File: src/rtl/gpio_int_pkg.sv
// Shared types and helpers for the gpio_int interrupt core.
// The default class widths match the register map in m_gpio_int_cfg.
package gpio_int_pkg;

    localparam int SK_W_DEF  = 8;
    localparam int INF_W_DEF = 48;
    localparam int ERR_W_DEF = 40;
    localparam int POP_W     = 64;

    typedef enum logic [1:0] {
        IDLE,
        PULSE,
        GAP
    } irq_state_e;

    function automatic logic [6:0] popcount(input logic [POP_W-1:0] v);
        logic [6:0] n;
        n = '0;
        for (int i = 0; i < POP_W; i++) begin
            n = n + {6'd0, v[i]};
        end
        return n;
    endfunction

endpackage

File: src/rtl/gpio_int_edge_pend.sv
// Per-class source edge detector with sticky W1C pending bits.
// Also produces the registered masked-OR level interrupt for the class.
module gpio_int_edge_pend #(
    parameter int W = 8
) (
    input  logic         clk_i,
    input  logic         rst_i,
    input  logic [W-1:0] src_i,
    input  logic [W-1:0] mask_i,
    input  logic         clr_vld_i,
    input  logic [W-1:0] clr_i,
    output logic [W-1:0] pend_o,
    output logic [W-1:0] rise_o,
    output logic         int_o
);

    logic [W-1:0] srcHist_q;
    logic [W-1:0] pend_q;
    logic [W-1:0] pend_d;
    logic [W-1:0] clrEff;
    logic         int_q;

    // A same-cycle rise wins over a clear, so the OR comes last.
    assign rise_o = src_i & ~srcHist_q;
    assign clrEff = clr_vld_i ? clr_i : '0;
    assign pend_d = (pend_q & ~clrEff) | rise_o;

    // History reloads during reset too, so a level held across reset is not an edge.
    always_ff @(posedge clk_i) begin
        srcHist_q <= src_i;
        if (rst_i) begin
            pend_q <= '0;
            int_q  <= 1'b0;
        end else begin
            pend_q <= pend_d;
            int_q  <= |(pend_q & ~mask_i);
        end
    end

    assign pend_o = pend_q;
    assign int_o  = int_q;

endmodule

File: src/rtl/gpio_int_ctrl.sv
// Interrupt core of gpio_int: sticky pending per class, level interrupts,
// a paced CPU pulse, the lowest pending error index and an error edge counter.
module gpio_int_ctrl
    import gpio_int_pkg::*;
#(
    parameter int SK_W    = SK_W_DEF,
    parameter int INF_W   = INF_W_DEF,
    parameter int ERR_W   = ERR_W_DEF,
    parameter int IRQ_PW  = 4,
    parameter int IRQ_GAP = 8
) (
    input  logic                     clk_50m,
    input  logic                     rst_50m,
    input  logic [SK_W-1:0]          sh_src,
    input  logic [INF_W-1:0]         info_src,
    input  logic [ERR_W-1:0]         err_src,
    input  logic [SK_W-1:0]          sh_mask,
    input  logic [INF_W-1:0]         info_mask,
    input  logic [ERR_W-1:0]         err_mask,
    input  logic                     clr_vld,
    input  logic [SK_W-1:0]          clr_sh,
    input  logic [INF_W-1:0]         clr_info,
    input  logic [ERR_W-1:0]         clr_err,
    output logic [SK_W-1:0]          pend_sh,
    output logic [INF_W-1:0]         pend_info,
    output logic [ERR_W-1:0]         pend_err,
    output logic                     int_sh,
    output logic                     int_info,
    output logic                     int_err,
    output logic                     irq_pulse,
    output logic [$clog2(ERR_W)-1:0] err_first_idx,
    output logic [15:0]              err_cnt
);

    localparam int IDX_W   = $clog2(ERR_W);
    localparam int CNT_MAX = (IRQ_PW > IRQ_GAP) ? IRQ_PW : IRQ_GAP;
    localparam int CNT_W   = $clog2(CNT_MAX + 1);
    localparam logic [CNT_W-1:0] PW_LOAD  = CNT_W'(IRQ_PW - 1);
    localparam logic [CNT_W-1:0] GAP_LOAD = CNT_W'(IRQ_GAP - 1);

    logic [SK_W-1:0]  riseSh;
    logic [INF_W-1:0] riseInfo;
    logic [ERR_W-1:0] riseErr;
    logic [ERR_W-1:0] errActive;
    logic             newEvt_d;
    logic             newEvt_q;
    irq_state_e       state_q;
    irq_state_e       state_d;
    logic [CNT_W-1:0] cnt_q;
    logic [CNT_W-1:0] cnt_d;
    logic             evtPend_q;
    logic             evtPend_d;
    logic [IDX_W-1:0] firstIdx_d;
    logic [IDX_W-1:0] firstIdx_q;
    logic [6:0]       riseErrCnt;
    logic [16:0]      errSum;
    logic [15:0]      errCnt_d;
    logic [15:0]      errCnt_q;

    gpio_int_edge_pend #(.W(SK_W)) u_sh (
        .clk_i     (clk_50m),
        .rst_i     (rst_50m),
        .src_i     (sh_src),
        .mask_i    (sh_mask),
        .clr_vld_i (clr_vld),
        .clr_i     (clr_sh),
        .pend_o    (pend_sh),
        .rise_o    (riseSh),
        .int_o     (int_sh)
    );

    gpio_int_edge_pend #(.W(INF_W)) u_info (
        .clk_i     (clk_50m),
        .rst_i     (rst_50m),
        .src_i     (info_src),
        .mask_i    (info_mask),
        .clr_vld_i (clr_vld),
        .clr_i     (clr_info),
        .pend_o    (pend_info),
        .rise_o    (riseInfo),
        .int_o     (int_info)
    );

    gpio_int_edge_pend #(.W(ERR_W)) u_err (
        .clk_i     (clk_50m),
        .rst_i     (rst_50m),
        .src_i     (err_src),
        .mask_i    (err_mask),
        .clr_vld_i (clr_vld),
        .clr_i     (clr_err),
        .pend_o    (pend_err),
        .rise_o    (riseErr),
        .int_o     (int_err)
    );

    // Only fresh unmasked edges count as events; unmasking an old pending bit does not.
    assign newEvt_d = (|(riseSh & ~sh_mask)) | (|(riseInfo & ~info_mask)) |
                      (|(riseErr & ~err_mask));

    always_ff @(posedge clk_50m) begin
        if (rst_50m) begin
            newEvt_q  <= 1'b0;
            state_q   <= IDLE;
            cnt_q     <= '0;
            evtPend_q <= 1'b0;
        end else begin
            newEvt_q  <= newEvt_d;
            state_q   <= state_d;
            cnt_q     <= cnt_d;
            evtPend_q <= evtPend_d;
        end
    end

    // Events arriving while a pulse or gap is running merge into one follow-up pulse.
    always_comb begin
        state_d   = state_q;
        cnt_d     = cnt_q;
        evtPend_d = evtPend_q;
        case (state_q)
            IDLE: begin
                if (newEvt_q) begin
                    state_d = PULSE;
                    cnt_d   = PW_LOAD;
                end
            end
            PULSE: begin
                evtPend_d = evtPend_q | newEvt_q;
                if (cnt_q == '0) begin
                    state_d = GAP;
                    cnt_d   = GAP_LOAD;
                end else begin
                    cnt_d = cnt_q - 1'b1;
                end
            end
            GAP: begin
                evtPend_d = evtPend_q | newEvt_q;
                if (cnt_q == '0) begin
                    if (evtPend_q | newEvt_q) begin
                        state_d   = PULSE;
                        cnt_d     = PW_LOAD;
                        evtPend_d = 1'b0;
                    end else begin
                        state_d = IDLE;
                    end
                end else begin
                    cnt_d = cnt_q - 1'b1;
                end
            end
            default: begin
                state_d   = IDLE;
                cnt_d     = '0;
                evtPend_d = 1'b0;
            end
        endcase
    end

    assign irq_pulse = (state_q == PULSE);

    // Scan from the top down so the lowest active index is the last one written.
    assign errActive = pend_err & ~err_mask;

    always_comb begin
        firstIdx_d = '0;
        for (int i = ERR_W - 1; i >= 0; i--) begin
            if (errActive[i]) begin
                firstIdx_d = IDX_W'(i);
            end
        end
    end

    assign riseErrCnt = popcount(POP_W'(riseErr));
    assign errSum     = {1'b0, errCnt_q} + 17'(riseErrCnt);
    assign errCnt_d   = errSum[16] ? 16'hFFFF : errSum[15:0];

    always_ff @(posedge clk_50m) begin
        if (rst_50m) begin
            firstIdx_q <= '0;
            errCnt_q   <= '0;
        end else begin
            firstIdx_q <= firstIdx_d;
            errCnt_q   <= errCnt_d;
        end
    end

    assign err_first_idx = firstIdx_q;
    assign err_cnt       = errCnt_q;

endmodule

File: config.mk
export PLATFORM = asap7
export DESIGN_NAME = gpio_int_ctrl
export DESIGN_NICKNAME = d
export VERILOG_FILES = /design/src/rtl/gpio_int_pkg.sv /design/src/rtl/gpio_int_edge_pend.sv /design/src/rtl/gpio_int_ctrl.sv
export SDC_FILE = /design/constraint.sdc
export NUM_CORES = 1
export LEC_CHECK = 0
export ABC_AREA = 1
export BUFFER_PORTS_ARGS = -buffer_cell BUFx3_ASAP7_75t_R
export CORE_MARGIN = 2.5
export CORE_UTILIZATION = 50
export CORNER = TC
export CTS_CLUSTER_DIAMETER = 15
export CTS_CLUSTER_SIZE = 28
export DETAILED_ROUTE_END_ITERATION = 8
export PLACE_DENSITY = 0.79
export SLEW_MARGIN = 20
export SYNTH_ARGS = -nofsm -noshare
export SYNTH_HDL_FRONTEND = slang
export SYNTH_HIERARCHICAL = 1
export SYNTH_MINIMUM_KEEP_SIZE = 0
export SYNTH_SLANG_ARGS = --single-unit
File: constraint.sdc
# times in ps, capacitances in fF
create_clock -name clk_50m -period 1478 [get_ports clk_50m]
set_clock_uncertainty 5 [all_clocks]
set_input_delay 443.4 -clock clk_50m [delete_from_list [all_inputs] [get_ports clk_50m]]
set_output_delay 443.4 -clock clk_50m [all_outputs]
set_load 1 [all_outputs]
==> flow_metrics.tcl, run 1 <==
set metrics [dict create \
    grt_start_max_net_pins 55 \
    end_kind "flop" \
    dp_hpwl_um 4660 \
    ys_types 43 \
    grt_pass1_wl_um 7580 \
    gp_congestion 0.588 \
    wl_per_cell_um 2.77 \
    setup_viol 0 \
    timing.final.crit_share 0.861 \
    final_nets 2102 \
    final_area_um2 209 \
    fillers 1802 \
    power.density_mw_per_mm2 3000 \
    cts_resized 0 \
    min_path_type "reg2reg" \
    clock-sinks 225 \
    synth_fp_nets 1697 \
    crit_required_ps 1550 \
    num_antenna_cells 0 \
    syn2layout_area_growth_pct 23.8 \
    remaining_drc_errors 0 \
    hold_ws_ps 51.1 \
    pin_count 413 \
    htree_levels 1 \
    core_area_um2 331 \
    maxSlewHeadroom 0.236 \
    yosys-top-cells-area "DFFHQNx1 39%, AOI21x1 8.5%, INVx1 8.4%" \
    synth_ff_type "DFFHQNx1" \
    arrival_ps 1345 \
    max_freq_ghz 0.786 \
    tritoncts "done" \
    first_pass_iters 4 \
    ant_nets 0 \
    async_flop_share 0 \
    vdd_ir_drop_max_v 0.00187 \
    hold_viol_final 0 \
    initial_utilization 0.510 \
    cp-start-kind "primary input" \
    tightest_slew_ps 245 \
    leakage_nw 184 \
    multiInputGateArea_um2 86.3 \
    cts-hold-fix-buffers 0 \
    ys_ff_latch 225 \
    synth_common_cells "326 x INVx1, 225 x DFFHQNx1, 128 x NOR2x1" \
    drtIter0Drc 203 \
    layout_min_cycle_time_ps 1272 \
    vias_per_cell 6.76 \
    postSynthCellCount 1373 \
    yosysWarnings 35 \
    overflow 0 \
    status "completed" \
    synth.avg_cell_area_um2 0.123 \
    routed_wirelength_um 5300 \
    die_h_um 23.4 \
    place_ws_ps 107 \
    postPlaceCellArea_um2 207 \
    vias 12900 \
    clk_path_buf_depth 3 \
    synth_area_leader_cell "DFFHQNx1" \
    ys_seq_area_frac 0.388 \
    post-cts-setup-buffers 0 \
    die_w_um 23.4 \
    clockRootBuffer "BUFx4" \
    path_clk_slew_ps 30 \
    regArea_um2 65.6 \
    setup_ws_ps 206 \
    grt_use_total 0.113 \
    syn_area_um2 169 \
    port_buffers 412 \
    cts_buffers 12 \
    crit_type "in2reg" \
    utilization 0.632 \
    yosysMostFrequentCell "INVx1" \
    die_area_um2 547 \
    worstPathMaxFanout 13 \
    drive_above_1_share 0.411 \
    synth_top_area_frac 0.388 \
    final_max_slew_viol_count 0 \
    grt_pass1_vias 12500 \
    cap_violations 0 \
    row_count 67 \
    clkLatencyLatePin_ps 93 \
    tns_ps 0 \
    rsz0062_at_grt "false" \
]
## sequential cells by signal (all words and copies together) (netlist names), 2 cells and up
name	cells
cnt_q	4
err_cnt	16
err_first_idx	6
state_q	2
u_err/pend_o	40
u_err/srcHist_q	40
u_info/pend_o	48
u_info/srcHist_q	48
u_sh/pend_o	8
u_sh/srcHist_q	8
## cell families after synthesis
group,share of synthesized area
AO/OA/AOI/OAI,0.238
XOR/XNOR,0.0230
adder cells (fa/ha/maj),0.0406
buffers and inverters,0.101
flip-flops,0.388
AND/OR/NAND/NOR,0.209
## routing by layer
metal	wire (um)	vias up	share of wire	GRT usage
M6	0	0	0	0
M2	1670	6683	0.32	0.205
M5	574	2	0.11	0.0701
M3	2230	947	0.42	0.204
M7	0	-	0	0
M1	-	5014	-	-
M4	813	284	0.15	0.0797
## worst paths after layout
check                 to  slack (ps)                start  cells after the start
min          err_cnt[15]          51          err_cnt[15]                      1
min reg2reg  err_cnt[15]          51          err_cnt[15]                      1
max          err_cnt[12]         206          err_src[14]                     24
max reg2reg  err_cnt[12]         521  u_err/srcHist_q[14]                     23
## cell usage in the layout (no fill, tap or decap), drive strengths merged, types with 32 or more instances in the layout
cell type,Yosys,layout
AND2,128,128
AO21,32,32
BUF,24,429
OA21,116,116
NOR2,135,135
INV,329,329
FA,33,33
AOI21,123,123
DFFHQN,225,225
NAND2,70,70
## power by group
group | internal, mW | switching (mW) | total [mW]
combinational | 0.169 | 0.162 | 0.331
clock | 0.0295 | 0.0579 | 0.0874
sequential | 0.197 | 0.0112 | 0.208
total | 0.396 | 0.231 | 0.627
## cell type report
cell class | instances | share of cell area
Clock buffer | 14 | 0.0102
Clock inverter | 1 | 0.00265
Inverter | 329 | 0.0690
Multi-Input combinational cell | 795 | 0.412
Sequential cell | 225 | 0.314
Tap cell | 134 | 0.0187
Timing Repair Buffer | 415 | 0.174
## worst max-delay path: stages
cell     delay, ps
BUFx3           15
AND2x2          21
INVx1           17
FAx1            59
FAx1            79
FAx1            77
INVx1           23
FAx1            56
INVx1           20
FAx1            57
INVx1           18
FAx1            59
FAx1            68
INVx1           20
FAx1            34
FAx1            42
AO221x1         46
NAND2x1         13
AOI21x1         17
AND2x2          23
OR3x1           19
AND3x1          63
AO21x1          30
OA21x2          22
## through the flow
stage / power (mW) / std cells
2_1_floorplan: 0.489 / 1373
3_3_place_gp: 0.543 / 1898
3_5_place_dp: 0.547 / 1898
4_1_cts: 0.629 / 1913
5_1_grt: 0.649 / 1913
6_report: 0.627 / 1913
(Power assumes the default switching activity.)
==> inputs of run 2 (changes only) <==
ABC_AREA = 0   (was 1)
SLEW_MARGIN = default   (was 20)
==> run 2 against run 1 <==
Register-to-register slack got worse by 79 ps. Synthesized cell count decreased by 8.6%. Critical endpoint is now err_cnt[14]. First-iteration DRC count increased by 61%.
==> flow_metrics.tcl, run 2 <==
set metrics [dict create \
    clkLatencyLatePin_ps 95 \
    hold_viol_final 0 \
    port_buffers 412 \
    reg2reg_slack_ps 442 \
    post-cts-setup-buffers 0 \
    postSynthCellCount 1255 \
    final_area_um2 202 \
    crit_path_cell_trace "BUFx3, AND2x2, INVx1, FAx1, FAx1, FAx1, INVx1, FAx1, INVx1, FAx1, FAx1, INVx1, FAx1, FAx1, INVx1, OA21x2, OA21x2, OA222x2, OA21x2, AO21x1, MAJx2, NOR2x1, OR3x1, AND3x2" \
    ys_ff_latch 225 \
    status "completed" \
    synth.avg_cell_area_um2 0.129 \
    ys_types 42 \
    yosysWarnings 35 \
    total_power_uw 633 \
    num_antenna_cells 0 \
    initial_utilization 0.507 \
    syn_area_um2 163 \
    worstPathMaxFanout 11 \
    pin_count 413 \
    cp-start-kind "primary input" \
    cts_resized 0 \
    core_area_um2 320 \
    postPlaceCellArea_um2 200 \
    remaining_drc_errors 0 \
    cts-hold-fix-buffers 0 \
    grt_pass1_vias 12200 \
    die_area_um2 530 \
    first_pass_iters 6 \
    cts_buffers 12 \
    synth_top_area_frac 0.404 \
    cp_slowest_cell "FAx1" \
    setup_viol 0 \
    clockRootBuffer "BUFx4" \
    grt_pass1_wl_um 7820 \
    final_common_cell "BUFx3" \
    vias_per_cell 7.30 \
    path_clk_slew_ps 30 \
    final_max_slew_viol_count 0 \
    rsz0062_at_grt "false" \
    yosysMostFrequentCell "INVx1" \
    tns_ps 0 \
    syn2layout_area_growth_pct 24.6 \
    ant_nets 0 \
    tritoncts "done" \
    final_nets 1979 \
    mostFrequentLayoutCells "414 x BUFx3, 310 x INVx1, 225 x DFFHQNx1" \
    crit_top_cell "FAx1" \
    ys_seq_area_frac 0.404 \
    row_count 66 \
    overflow 0 \
    grt_use_total 0.123 \
    cap_violations 0 \
    vias 13100 \
    yosys-top-cells-area "DFFHQNx1 40%, INVx1 8.3%, OA21x2 7.7%" \
    drive_above_1_share 0.460 \
    end_kind "flop" \
    leakage_nw 178 \
    timing.final.crit_share 0.908 \
    clk_path_buf_depth 3 \
    htree_levels 1 \
    max_freq_ghz 0.745 \
    synth_fp_nets 1579 \
    gp_congestion 0.626 \
    crit_type "in2reg" \
    synth_common_cells "310 x INVx1, 225 x DFFHQNx1, 122 x OA21x2" \
    routed_wirelength_um 5620 \
    fillers 1704 \
    crit_required_ps 1554 \
    cpPeakStageDelay_ps 109 \
    die_w_um 23.0 \
    vdd_ir_drop_max_v 0.00286 \
    clock-sinks 225 \
    synth_ff_type "DFFHQNx1" \
    synth_area_leader_cell "DFFHQNx1" \
    drtIter0Drc 326 \
    instances_no_fill 1788 \
    min_path_type "reg2reg" \
    grt_start_max_net_pins 60 \
    async_flop_share 0 \
    dp_hpwl_um 4890 \
    tightest_slew_ps 278 \
    layout_min_cycle_time_ps 1342 \
    die_h_um 23.0 \
    arrival_ps 1418 \
    power.density_mw_per_mm2 3130 \
    dp.cells 1773 \
    maxSlewHeadroom 0.131 \
    wl_per_cell_um 3.14 \
]
## run 2: cell count changes after synthesis, moves of 19 or more
cell,previous run,this run
NAND2x1,69,26
AOI21x1,123,104
OR4x1,1,22
NOR2x1,128,11
AO221x1,4,27
AO22x1,11,37
## run 2: metal layers
layer / vias to the layer above / global-route usage / wire, um
M1: 4863 / - / -
M2: 6859 / 0.235 / 1770
M3: 1059 / 0.218 / 2320
M4: 268 / 0.0956 / 1050
M5: 6 / 0.0606 / 487
M6: 0 / 0 / 0
M7: - / 0 / 0
## run 2: logic make-up (layout without fill, tap and decap cells)
kind of cell | after synthesis | count (layout) | synth area share
DFF | 225 | 225 | 0.404
buffers and inverters | 339 | 740 | 0.101
and+or+nand+nor | 221 | 221 | 0.124
AOI/OAI and AO/OA | 403 | 403 | 0.298
adders and majority gates | 41 | 41 | 0.0479
xor gates and xnor gates | 26 | 26 | 0.0257
## run 2: path summary, 6_finish.rpt
| check | start | end | cells past startpoint |
|---|---|---|---|
| setup / recovery | err_src[12] | err_cnt[14] | 24 |
| hold / removal | err_cnt[15] | err_cnt[15] | 1 |
| setup reg to reg | u_err/srcHist_q[12] | err_cnt[14] | 23 |
| hold reg to reg | err_cnt[15] | err_cnt[15] | 1 |
## run 2: layout make-up
cell class	count	area (um2)	share of cell area
clock buffers	14	2.13	0.0105
clock inverters	1	0.554	0.00274
repair buffers	415	36.3	0.179
flip-flops and latches	225	65.6	0.324
inverters	310	13.6	0.0670
multi-input cells	691	80.5	0.397
well taps	132	3.85	0.0190
## run 2: worst max-delay path, delay by kind of cell
kind | cells | cell delay (ps)
compound gates | 5 | 136
fa+ha+maj | 9 | 596
buf+inv | 6 | 117
simple gates | 4 | 122
## run 2: where the power goes
part	internal, mW	total (mW)	leakage [nW]	switching, mW
clock	0.0295	0.0883	3.33	0.0588
sequential	0.195	0.206	51.1	0.0118
combinational	0.186	0.339	124	0.153
## run 2: stage by stage
step | utilization | worst slack, ps | hold WS, ps
final | 0.632 | 136 | 55.2
after global routing | 0.632 | 103 | 56.5
after CTS | 0.632 | 141 | 54.9
after detailed placement | 0.624 | 38.1 | 55.0
after global placement | 0.624 | 61.3 | 55.0
after floorplan | - | 135 | 51.7
==> inputs of run 3 (changes only) <==
CORE_UTILIZATION = 53   (was 50)
PLACE_DENSITY = 0.83   (was 0.79)
==> run 3 against run 2 <==
Combinational power barely moved. Hold slack barely moved. Die area fell by 4.4%. Final area barely moved. Cell count fell by 0.22%. Core utilization rose by 4.0 points. Fmax rose by 0.23%. Wire length fell by 1.1%. Sequential share of layout area barely moved. Via count barely moved.
==> flow_metrics.tcl, run 3 (same netlist as run 2, synthesis figures left out) <==
set metrics [dict create \
    status "completed" \
    die_h_um 22.5 \
    r2r_end "err_cnt[14]" \
    tns_ps 0 \
    path_clk_slew_ps 29 \
    cts_resized 0 \
    power.density_mw_per_mm2 3150 \
    die_area_um2 507 \
    crit_type "in2reg" \
    syn2layout_area_growth_pct 24.7 \
    clock-sinks 225 \
    place_ws_ps 47.7 \
    tightest_slew_ps 211 \
    grt_pass1_wl_um 7740 \
    cp_slowest_cell "FAx1" \
    r2r-start "u_err/srcHist_q[12]" \
    reg2reg_slack_ps 449 \
    vdd_ir_drop_max_v 0.00191 \
    overflow 0 \
    maxSlewHeadroom 0.342 \
    final_nets 1979 \
    ant_nets 0 \
    drive_above_1_share 0.460 \
    vias 13000 \
    row_count 64 \
    hold_viol_final 0 \
    post-cts-setup-buffers 0 \
    use_m3 0.223 \
    setup_ws_ps 139 \
    worstPathMaxFanout 11 \
    leakage_nw 179 \
    cts-hold-fix-buffers 0 \
    mostFrequentLayoutCells "414 x BUFx3, 310 x INVx1, 225 x DFFHQNx1" \
    grt_use_m4 0.0998 \
    core_area_um2 301 \
    setup.worst_path.start "err_src[12]" \
    vias_per_cell 7.31 \
    layout_min_cycle_time_ps 1339 \
    die_w_um 22.5 \
    remaining_drc_errors 0 \
    drtIter0Drc 238 \
    reg2regPathDepth 23 \
    tritoncts "done" \
    cts_buffers 12 \
    cp-start-kind "primary input" \
    crit_required_ps 1549 \
    endpoint "err_cnt[14]" \
    first_pass_iters 4 \
    arrival_ps 1410 \
    final_common_cell "BUFx3" \
    pin_count 413 \
    grt_use_total 0.126 \
    grt_pass1_vias 12400 \
    clockRootBuffer "BUFx4" \
    gp_congestion 0.617 \
    min_path_type "reg2reg" \
    crit_path_cell_trace "BUFx3, AND2x2, INVx1, FAx1, FAx1, FAx1, INVx1, FAx1, INVx1, FAx1, FAx1, INVx1, FAx1, FAx1, INVx1, OA21x2, OA21x2, OA222x2, OA21x2, AO21x1, MAJx2, NOR2x1, OR3x1, AND3x2" \
    max_freq_ghz 0.747 \
    timing.final.crit_share 0.906 \
    clk_path_buf_depth 3 \
    num_antenna_cells 0 \
    htree_levels 1 \
    cap_violations 0 \
    setup_viol 0 \
    m2_usage 0.240 \
    end_kind "flop" \
    rsz0062_at_grt "false" \
    dp_hpwl_um 4880 \
    min-delay-start "err_cnt[15]" \
    cpPeakStageDelay_ps 105 \
    hold_ws_ps 55.1 \
    port_buffers 412 \
    clkLatencyLatePin_ps 95 \
    crit_top_cell "FAx1" \
    routed_wirelength_um 5560 \
    final_max_slew_viol_count 0 \
    gr-max-usage-layer "M2" \
    wl_per_cell_um 3.12 \
    initial_utilization 0.539 \
    grt_start_max_net_pins 56 \
]
run 3: cell type report:
| class | count | area (um2) |
|---|---|---|
| fill | 1590 | 98.8 |
| multi-input combinational | 691 | 80.5 |
| sequential | 225 | 65.6 |
| timing repair buffer | 415 | 36.3 |
| inverter | 310 | 13.6 |
| tap | 128 | 3.73 |
| clock buffer | 14 | 2.39 |
| clock inverter | 1 | 0.554 |
run 3: where the power goes:
part           switching, mW  internal, mW  leakage (nW)
clock network         0.0580        0.0339          3.81
logic                  0.153         0.186           124
registers             0.0118         0.195          51.1
run 3: worst min-delay path by stage:
| stage | cells past startpoint | slack [ps] | endpoint |
|---|---|---|---|
| final | 1 | 55 | err_cnt[15] |
| after detailed placement | 1 | 55 | err_cnt[15] |
| after floorplan | 1 | 52 | err_cnt[15] |
| after global placement | 1 | 54 | err_cnt[15] |
| after global routing | 1 | 57 | err_cnt[15] |
| after CTS | 1 | 55 | err_cnt[15] |
run 3: routing by layer:
layer	vias up	part of all wire	routed length, um
M1	4862	-	-
M2	6775	0.31	1710
M3	1131	0.40	2250
M4	263	0.19	1080
M5	10	0.094	524
M6	8	0	0
M7	-	0	0
run 3: worst max-delay path, delay by kind of cell:
| kind | cells | cell delay, ps |
|---|---|---|
| fa+ha+maj | 9 | 581 |
| buf+inv | 6 | 121 |
| compound gates | 5 | 136 |
| simple gates | 4 | 125 |
run 3: per-stage QoR:
| stage | util | cells | instance area [um2] | total power, mW |
|---|---|---|---|---|
| 3_5_place_dp | 0.663 | 1769 | 200 | 0.552 |
| 3_3_place_gp | 0.663 | 1769 | 200 | 0.546 |
| 5_1_grt | 0.672 | 1784 | 203 | 0.656 |
| 2_1_floorplan | - | 1255 | 163 | 0.494 |
| 6_report | 0.672 | 1784 | 203 | 0.637 |
| 4_1_cts | 0.672 | 1784 | 203 | 0.637 |
